### src/rtl/fp_add_pipe.sv
// fp_add_pipe: two-stage pipelined floating-point adder/subtractor with a
// valid/ready stream interface and a pass-through sideband tag.
// Stage 1 aligns the operands and adds them; stage 2 normalises the sum.
// Optional build macro FP_ADD_PIPE_SAT_EN: saturates an out-of-range exponent
// in stage 2 instead of letting it wrap.
module fp_add_pipe #(
    parameter int ExpWidth  = 8,
    parameter int MantWidth = 7,
    parameter int TagWidth  = 4
) (
    input  logic                        clk_i,
    input  logic                        rst_i,
    input  logic                        in_valid_i,
    output logic                        in_ready_o,
    input  logic [ExpWidth+MantWidth:0] op_a_i,
    input  logic [ExpWidth+MantWidth:0] op_b_i,
    input  logic                        sub_i,
    input  logic [TagWidth-1:0]         tag_i,
    output logic                        out_valid_o,
    input  logic                        out_ready_i,
    output logic [ExpWidth+MantWidth:0] result_o,
    output logic [TagWidth-1:0]         tag_o
);

    localparam int DataWidth    = 1 + ExpWidth + MantWidth;
    // {sign, overflow, implicit one, mantissa, guard}
    localparam int SumWidth     = MantWidth + 4;
    // Two spare bits so overflow and underflow stay distinguishable.
    localparam int ExpCalcWidth = ExpWidth + 2;

    typedef struct packed {
        logic                 sgn;
        logic [ExpWidth-1:0]  expo;
        logic [MantWidth-1:0] mant;
    } fp_t;

    // Stage registers
    logic                 s1_valid;
    logic [SumWidth-1:0]  s1_sum;
    logic [ExpWidth-1:0]  s1_exp;
    logic                 s1_sticky;
    logic [TagWidth-1:0]  s1_tag;

    logic                 s2_valid;
    logic [DataWidth-1:0] s2_result;
    logic [TagWidth-1:0]  s2_tag;

    // Stage enables: a stage may load when it is empty or its contents move on.
    logic s1_en;
    logic s2_en;

    assign s2_en       = !s2_valid || out_ready_i;
    assign s1_en       = !s1_valid || s2_en;
    assign in_ready_o  = s1_en;
    assign out_valid_o = s2_valid;
    assign result_o    = s2_result;
    assign tag_o       = s2_tag;

    // Stage 1 datapath: pick the larger-exponent operand, align the other, add.
    fp_t                       op_a;
    fp_t                       op_b;
    fp_t                       op_x;
    fp_t                       op_y;
    int                        shift_amt;
    logic [SumWidth-1:0]       x_full;
    logic [SumWidth-1:0]       y_full;
    logic signed [SumWidth-1:0] x_sig;
    logic signed [SumWidth-1:0] y_sig;
    logic signed [SumWidth-1:0] y_shifted;
    logic signed [SumWidth-1:0] sum_d;
    logic                       sticky_d;

    // Align-and-add combinational logic.
    always_comb begin
        // NOTE: every signal driven here gets a value on every path, so no latch is inferred.
        op_a      = fp_t'(op_a_i);
        op_b      = fp_t'(op_b_i);
        op_b.sgn  = op_b.sgn ^ sub_i;
        op_x      = op_a;
        op_y      = op_b;
        y_shifted = '0;
        sticky_d  = 1'b0;
        if (op_b.expo > op_a.expo) begin
            op_x = op_b;
            op_y = op_a;
        end
        shift_amt = int'(op_x.expo - op_y.expo);
        x_full    = {2'b00, 1'b1, op_x.mant, 1'b0};
        y_full    = {2'b00, 1'b1, op_y.mant, 1'b0};
        x_sig     = op_x.sgn ? -x_full : x_full;
        y_sig     = op_y.sgn ? -y_full : y_full;
        if (shift_amt <= MantWidth) begin
            y_shifted = y_sig >>> shift_amt;
            // Bits of Y that fall off below the guard bit.
            sticky_d  = |(y_sig & ~({SumWidth{1'b1}} << shift_amt));
        end
        sum_d = x_sig + y_shifted;
    end

    // Stage 1 register: holds the signed sum, larger exponent, sticky and tag.
    always_ff @(posedge clk_i) begin
        // NOTE: sequential state uses non-blocking assignments so all registers update together.
        if (rst_i) begin
            s1_valid  <= 1'b0;
            s1_sum    <= '0;
            s1_exp    <= '0;
            s1_sticky <= 1'b0;
            s1_tag    <= '0;
        end else if (s1_en) begin
            s1_valid <= in_valid_i;
            if (in_valid_i) begin
                s1_sum    <= sum_d;
                s1_exp    <= op_x.expo;
                s1_sticky <= sticky_d;
                s1_tag    <= tag_i;
            end
        end
    end

    // Stage 2 datapath: magnitude, leading-one detect, normalise.
    logic                    neg;
    logic [SumWidth-1:0]     mag;
    logic [SumWidth-1:0]     norm;
    int                      lead;
    logic [ExpCalcWidth-1:0] exp_calc;
    logic [DataWidth-1:0]    result_d;

    // Normalisation combinational logic.
    always_comb begin
        neg = s1_sum[SumWidth-1];
        mag = s1_sum;
        if (neg) begin
            // A set sticky means the true magnitude is slightly smaller than
            // -sum, so truncation toward zero is one below it: ~sum.
            mag = s1_sticky ? ~s1_sum : -s1_sum;
        end
        lead = 0;
        for (int i = 0; i < SumWidth; i++) begin
            if (mag[i]) begin
                lead = i;
            end
        end
        // Place the leading one at bit MantWidth+2; mantissa sits just below it.
        norm     = mag << (MantWidth + 2 - lead);
        exp_calc = ExpCalcWidth'(s1_exp) + ExpCalcWidth'(lead)
                 - ExpCalcWidth'(MantWidth + 1);
        result_d = {neg, ExpWidth'(exp_calc), MantWidth'(norm >> 2)};
`ifdef FP_ADD_PIPE_SAT_EN
        if (exp_calc[ExpCalcWidth-1]) begin
            result_d = '0;
        end else if (exp_calc[ExpWidth]) begin
            result_d = {neg, {ExpWidth{1'b1}}, {MantWidth{1'b1}}};
        end
`else
`endif
        if (mag == '0) begin
            result_d = '0;
        end
    end

    // Stage 2 register: output result and tag, held while downstream stalls.
    always_ff @(posedge clk_i) begin
        if (rst_i) begin
            s2_valid  <= 1'b0;
            s2_result <= '0;
            s2_tag    <= '0;
        end else if (s2_en) begin
            s2_valid <= s1_valid;
            if (s1_valid) begin
                s2_result <= result_d;
                s2_tag    <= s1_tag;
            end
        end
    end

endmodule

### config.mk
export PLATFORM = asap7
export DESIGN_NAME = fp_add_pipe
export DESIGN_NICKNAME = d
export VERILOG_FILES = /design/src/rtl/fp_add_pipe.sv
export SDC_FILE = /design/constraint.sdc
export NUM_CORES = 1
export LEC_CHECK = 0
export ABC_AREA = 1
export BUFFER_PORTS_ARGS = -buffer_cell BUFx2_ASAP7_75t_R
export CAP_MARGIN = 20
export CORE_MARGIN = 1
export CORE_UTILIZATION = 53
export CORNER = BC
export CTS_CLUSTER_SIZE = 20
export DETAILED_ROUTE_END_ITERATION = 8
export PLACE_DENSITY = 0.78
export SETUP_SLACK_MARGIN = 30.0
export SYNTH_ARGS = -nofsm -noshare
export SYNTH_HDL_FRONTEND = slang
export SYNTH_SLANG_ARGS = --single-unit
### constraint.sdc
# times in ps, capacitances in fF
create_clock -name clk_i -period 691 [get_ports clk_i]
set_input_delay 34.55 -clock clk_i [delete_from_list [all_inputs] [get_ports clk_i]]
set_output_delay 34.55 -clock clk_i [all_outputs]
set_load 2 [all_outputs]
==> results.md, run 1 <==
* Total CTS buffers at 5
* Hold Fails Final Rpt at 0
* Post-Syn Area at 81.9 um2
* Worst setup EP type: register
* Compound-Gate Fraction of Synth Area at 32.8%
* Area of the multi-input gates at 60.5 um2
* Syn Inst Count at 756
* RSZ-0062 raised after global routing: false
* Min-delay src: in_valid_i
* Core Box Area at 150 um2
* Hold depth at 2
* Dpl cell area at 86.9 um2
* R2R cell count at 21
* Total negative slack at 0 ps
* Gr ovfl total at 0
* Register bit total from synthesis at 46
* Worst Hold Margin at 7.27 ps
* Starting density of the core at 54.5%
* Slew @ Worst Pin at 167 ps
* Top cell type's share of synthesized area at 16.4%
* Critical path's slowest cell: XOR2x2
* Root buf cell: BUFx4
* Status: finished clean
* Final wirelength at 1.54 mm
* Post-CTS Setup Inserts at 0
* Sw Pwr at 0.275 mW
* Reg clk slew, reported paths at 20 ps
* Max_cap viols at 0
* H-Tree Depth at 2
* Switching share of power at 45.6%
* Crit path max fanout at 21
* Achievable Freq at 1.73 GHz
* Worst Setup Start Kind: primary input
* Cell family with most CP delay: compound AO/OA/AOI/OAI gates
* DR vias/cell at 6.83
* Hold crit path type: primary input to register
* Vias in the first global route at 5,911
* Cell taking the most area after synthesis: DFFHQNx1
* Skew-Pair Late Insertion Delay at 44 ps
* Ys flop type: DFFHQNx1
* Slew headroom at 47.9%
* Die ar. at 208 um2
* Register Area at 13.4 um2
* Final Critical Period at 578 ps
* Port bufs at 62
* Most common cell after layout, fill and taps aside: INVx1
* Commonest non-fill, non-tap cells in the layout: 119 x INVx1, 88 x NAND2x1, 62 x NOR2x1, 62 x BUFx2, 60 x AOI21x1
* Die height at 14.4 um
* Die Span X at 14.4 um
* Number of cell rows at 45
* R2r setup slk at 212 ps
* Sequential element share of the synthesized area at 16.4%
* Antenna Nets Post-Route at 0
* CP required at 722 ps
* Most used cell, CP: AOI21x1
* Final Cell Area at 87.9 um2
* ANT cells at 0
* Final setup violation count at 0
* Largest net degree at the start of global routing at 32
* Peak VDD IR at 1850 uV
* Clock power share at 12.0%
* Area share of fa/ha/maj cells after synthesis at 1.32%
* Fraction of layout instances using a drive strength above 1 at 30.5%
* R2r startpoint: s1_sum[1]
* Post-Route Skew at 2.23 ps
* Pre-antenna DRT Iters at 4
* Fillers at 823
* Setup CP Type: primary input to register
* Post-synthesis cell type count at 37
* Pint at 0.328 mW
* Initial DRC count at 57
* Global-route wire length before repair at 2.61 mm
* Clk sinks at 46
* PwrDens at 6860 nW/um2
* CTS Hold Bufs at 0
* Syn nets at 801
* DP HPWL at 1.33 mm
* Main combinational cell family by area after synthesis: compound AO/OA/AOI/OAI gates
* XOR/XNOR Fraction of Synth Area at 9.67%
* Ports at 63
* CTS tree: built
* Leakage at 55.9 nW
* Cts repair resizes at 0
* P&R area growth vs syn at 7.43%
* Simple-gate portion of the synthesized area at 30.0%
* DRC violations left at 0
* Vias at 6,100
* Synth warnings at 1
* Synth top area cells: DFFHQNx1 16%, NAND2x1 9.4%, AOI21x1 8.6%
* Comb pwr share at 67.6%
* Period utilization at 83.7%
* FF-to-FF End: result_o[14]
* NumNets Final at 847
* Max-slew violation count at 0
* Async SR Flop Fraction at 0%
* CP arrival at 609 ps
* Longest Clk Path Bufs at 2
* Buf/Inv on CP at 4
* Final GP Congestion at 0.562
* Mean area per synthesized cell at 0.108 um2
* Worst Hold Path EP: s1_valid
* Flop pwr share at 20.4%
* Wire length per cell at 1.72 um
* CP max stage delay at 44 ps
* GRT Util Overall at 9.24%
synthesized netlist by cell type, types with 6 or more instances:
library cell,instances
AND2x2,38
BUFx2,17
INVx1,119
OA21x2,50
XOR2x2,39
NAND2x1,88
NOR2x1,62
AO21x1,56
NAND3x1,13
OR2x2,7
XNOR2x2,6
NOR2x2,6
DFFHQNx1,46
AND3x1,24
OAI21x1,57
OA211x2,10
AOI21x1,60
INVx2,8
area by class of cell:
cell class,instances,area share [%]
tap,90,2.98
sequential,46,15.3
timing repair buffer,64,5.34
inverter,127,6.45
clock buffer,7,1.11
multi-input combinational,558,68.8
clock inverter,1,0.0829
logic make-up (layout without fill, tap and decap cells):
kind of cell,count (synthesis),after routing
simple gates,257,257
compound gates,246,246
buf+inv,152,199
xor+xnor,49,49
fa+ha+maj,6,6
flops,46,46
stage by stage:
step                std cells  utilization, %  total power, mW  setup slack, ps
detailed placement        885            57.8            0.534             73.3
CTS                       893            58.5            0.604              116
global placement          885            57.8            0.529             86.3
finish                    893            58.5            0.603              113
floorplan                 756               -            0.497              152
global route              893            58.5            0.625             89.7
state kept, by name (all words and copies together), names as in the netlist:
name         flops
tag_o            4
s1_sum          11
s1_exp           8
s1_sticky        1
out_valid_o      1
s1_valid         1
result_o        16
s1_tag           4
power by group through the flow:
stage | sequential, mW | combinational [mW] | clock [mW]
floorplan | 0.126 | 0.371 | 0
global placement | 0.127 | 0.402 | 0
detailed placement | 0.127 | 0.407 | 0
CTS | 0.123 | 0.407 | 0.0729
global route | 0.124 | 0.425 | 0.0760
finish | 0.123 | 0.408 | 0.0722
how the worst max path moves through the flow:
| stage | startpoint | endpoint | slack [ps] | cells past startpoint |
|---|---|---|---|---|
| 6_report | op_a_i[7] | s1_sum[9] | 113 | 30 |
| 5_1_grt | op_a_i[7] | s1_sum[9] | 90 | 30 |
| 4_1_cts | op_a_i[7] | s1_sum[9] | 116 | 30 |
| 3_5_place_dp | op_a_i[7] | s1_sum[9] | 73 | 30 |
| 3_3_place_gp | op_a_i[7] | s1_sum[9] | 86 | 30 |
| 2_1_floorplan | op_b_i[10] | s1_sum[9] | 152 | 30 |
metal layers:
metal | up-vias | share of wire (%) | global-route usage, % | wire, um
M7 | - | 0 | 0 | 0
M6 | 0 | 0 | 0 | 0
M5 | 0 | 2.6 | 2.28 | 40
M4 | 39 | 7.5 | 2.04 | 115
M3 | 258 | 51 | 19.6 | 786
M2 | 3272 | 39 | 20.7 | 594
M1 | 2531 | - | - | -
No activity file was read; power rests on OpenSTA's default activity.
==> run 2: changes to the inputs <==
Settings changed: PLACE_DENSITY 0.78 to 0.81.
Clock period 691 ps to 510 ps, I/O delays scaled along.
==> results.md, run 2 (synthesized netlist as in run 1, its figures left out) <==
* Largest net degree at the start of global routing at 32
* Worst Setup Start Kind: primary input
* Total negative slack at 0 ps
* Antenna Nets Post-Route at 0
* Pre-CTS setup slack at -11.3 ps
* Clk sinks at 46
* Pre-antenna DRT Iters at 4
* Reg clk slew, reported paths at 18 ps
* Total CTS buffers at 5
* H-Tree Depth at 2
* Fraction of layout instances using a drive strength above 1 at 38.5%
* Worst setup EP type: register
* Fillers at 779
* Final Critical Period at 481 ps
* Longest Clk Path Bufs at 2
* Slew headroom at 50.0%
* Die height at 14.4 um
* Most common cell after layout, fill and taps aside: INVx1
* CP max stage delay at 31 ps
* Hold depth at 2
* RSZ-0062 raised after global routing: true
* Die Span X at 14.4 um
* Leakage at 64.0 nW
* Wl on M2 at 585 um
* Largest register FFs at 16
* Slew @ Worst Pin at 160 ps
* Global-route wire length before repair at 2.56 mm
* M3 routed WL at 806 um
* Status: finished clean
* Max-slew violation count at 0
* Die ar. at 208 um2
* Root buf cell: BUFx4
* Wire length per cell at 1.57 um
* Final setup violation count at 0
* Overall power at 0.869 mW
* DRC violations left at 0
* Placed Cells incl. Taps at 952
* Final wirelength at 1.54 mm
* Number of cell rows at 45
* CP arrival at 511 ps
* Initial DRC count at 105
* CTS tree: built
* Final cell count without fillers at 983
* Final GP Congestion at 0.567
* R2R cell count at 21
* Core Box Area at 150 um2
* Vias at 6,417
* Commonest non-fill, non-tap cells in the layout: 116 x INVx1, 86 x NAND2x1, 83 x BUFx3
* DP HPWL at 1.30 mm
* Skew-Pair Late Insertion Delay at 43 ps
* P&R area growth vs syn at 18.4%
* M4 WL at 124 um
* ANT cells at 0
* PwrDens at 8960 nW/um2
* Vias in the first global route at 6,008
* Worst Hold Margin at 1.92 ps
* Max_cap viols at 0
* Post-Route Skew at 2.60 ps
* NumNets Final at 937
* CP required at 541 ps
* Achievable Freq at 2.08 GHz
* Hold Fails Final Rpt at 0
* Hold crit path type: primary input to register
* Setup CP Type: primary input to register
* Period utilization at 94.2%
* Port bufs at 62
* Starting density of the core at 54.5%
* DR vias/cell at 6.53
* GRT Util Overall at 8.88%
* Critical path's slowest cell: FAx1
* Crit path max fanout at 8
* Peak VDD IR at 2560 uV
* Gr ovfl total at 0
* Ports at 63
* Worst setup margin at 29.4 ps
run 2: cell types whose count changed in the layout (fill, tap and decap cells not counted), moves of 3 or more:
cell    before  now
BUFx3        2   83
BUFx6f       0   10
NOR2x1      62   58
NOR2x2       6   10
INVx1      119  116
INVx2        8   11
run 2: cell type report:
class / instances / area [um2] / share of cell area [%]
repair buffers: 154 / 13.4 / 13.8
well taps: 90 / 2.62 / 2.71
inverters: 127 / 5.72 / 5.90
multi-input cells: 558 / 60.8 / 62.8
clock buffers: 8 / 0.933 / 0.963
flip-flops and latches: 46 / 13.4 / 13.8
run 2: critical path: cells and delay by family:
kind | cells | cell delay (ps)
AOI/OAI and AO/OA | 14 | 210
xor gates and xnor gates | 1 | 29
and+or+nand+nor | 7 | 88
buffers and inverters | 6 | 80
adders and majority gates | 3 | 71
run 2: routing by layer:
layer | track usage, % | up-vias | part of all wire [%]
M5 | 1.51 | 0 | 1.7
M7 | 0 | - | 0
M1 | - | 2708 | -
M3 | 19.3 | 279 | 52
M6 | 0 | 0 | 0
M2 | 20.1 | 3402 | 38
M4 | 1.72 | 28 | 8.0
run 2: report_power, final:
group / leakage, nW / internal [mW] / switching, mW
Clock: 0.739 / 0.0440 / 0.0432
Sequential: 7.44 / 0.157 / 0.0101
Combinational: 55.9 / 0.287 / 0.327
run 2: through the flow:
step	utilization (%)	instance area [um2]
floorplan	-	82.3
global route	64.5	96.9
CTS	62.8	94.3
global placement	62.0	93.2
finish	64.5	96.9
detailed placement	62.0	93.2
run 2: path summary, 6_finish.rpt:
kind | slack, ps | endpoint | from
worst max register to register | 67 | result_o[14] | s1_sum[1]
worst min register to register | 36 | tag_o[2] | tag_o[2]
worst max-delay path | 29 | s1_sum[9] | op_a_i[14]
worst min-delay path | 2 | s1_tag[1] | tag_i[1]
run 2: timing repair:
item / in CTS / in global routing
setup buffers: 1 / 18
pin swaps: 1 / 30
hold buffers: 1 / 1
gates resized for setup: 0 / 22
hold endpoints to repair: 1 / 1
endpoints found under the setup margin: 1 / 1
cloned: 0 / 2
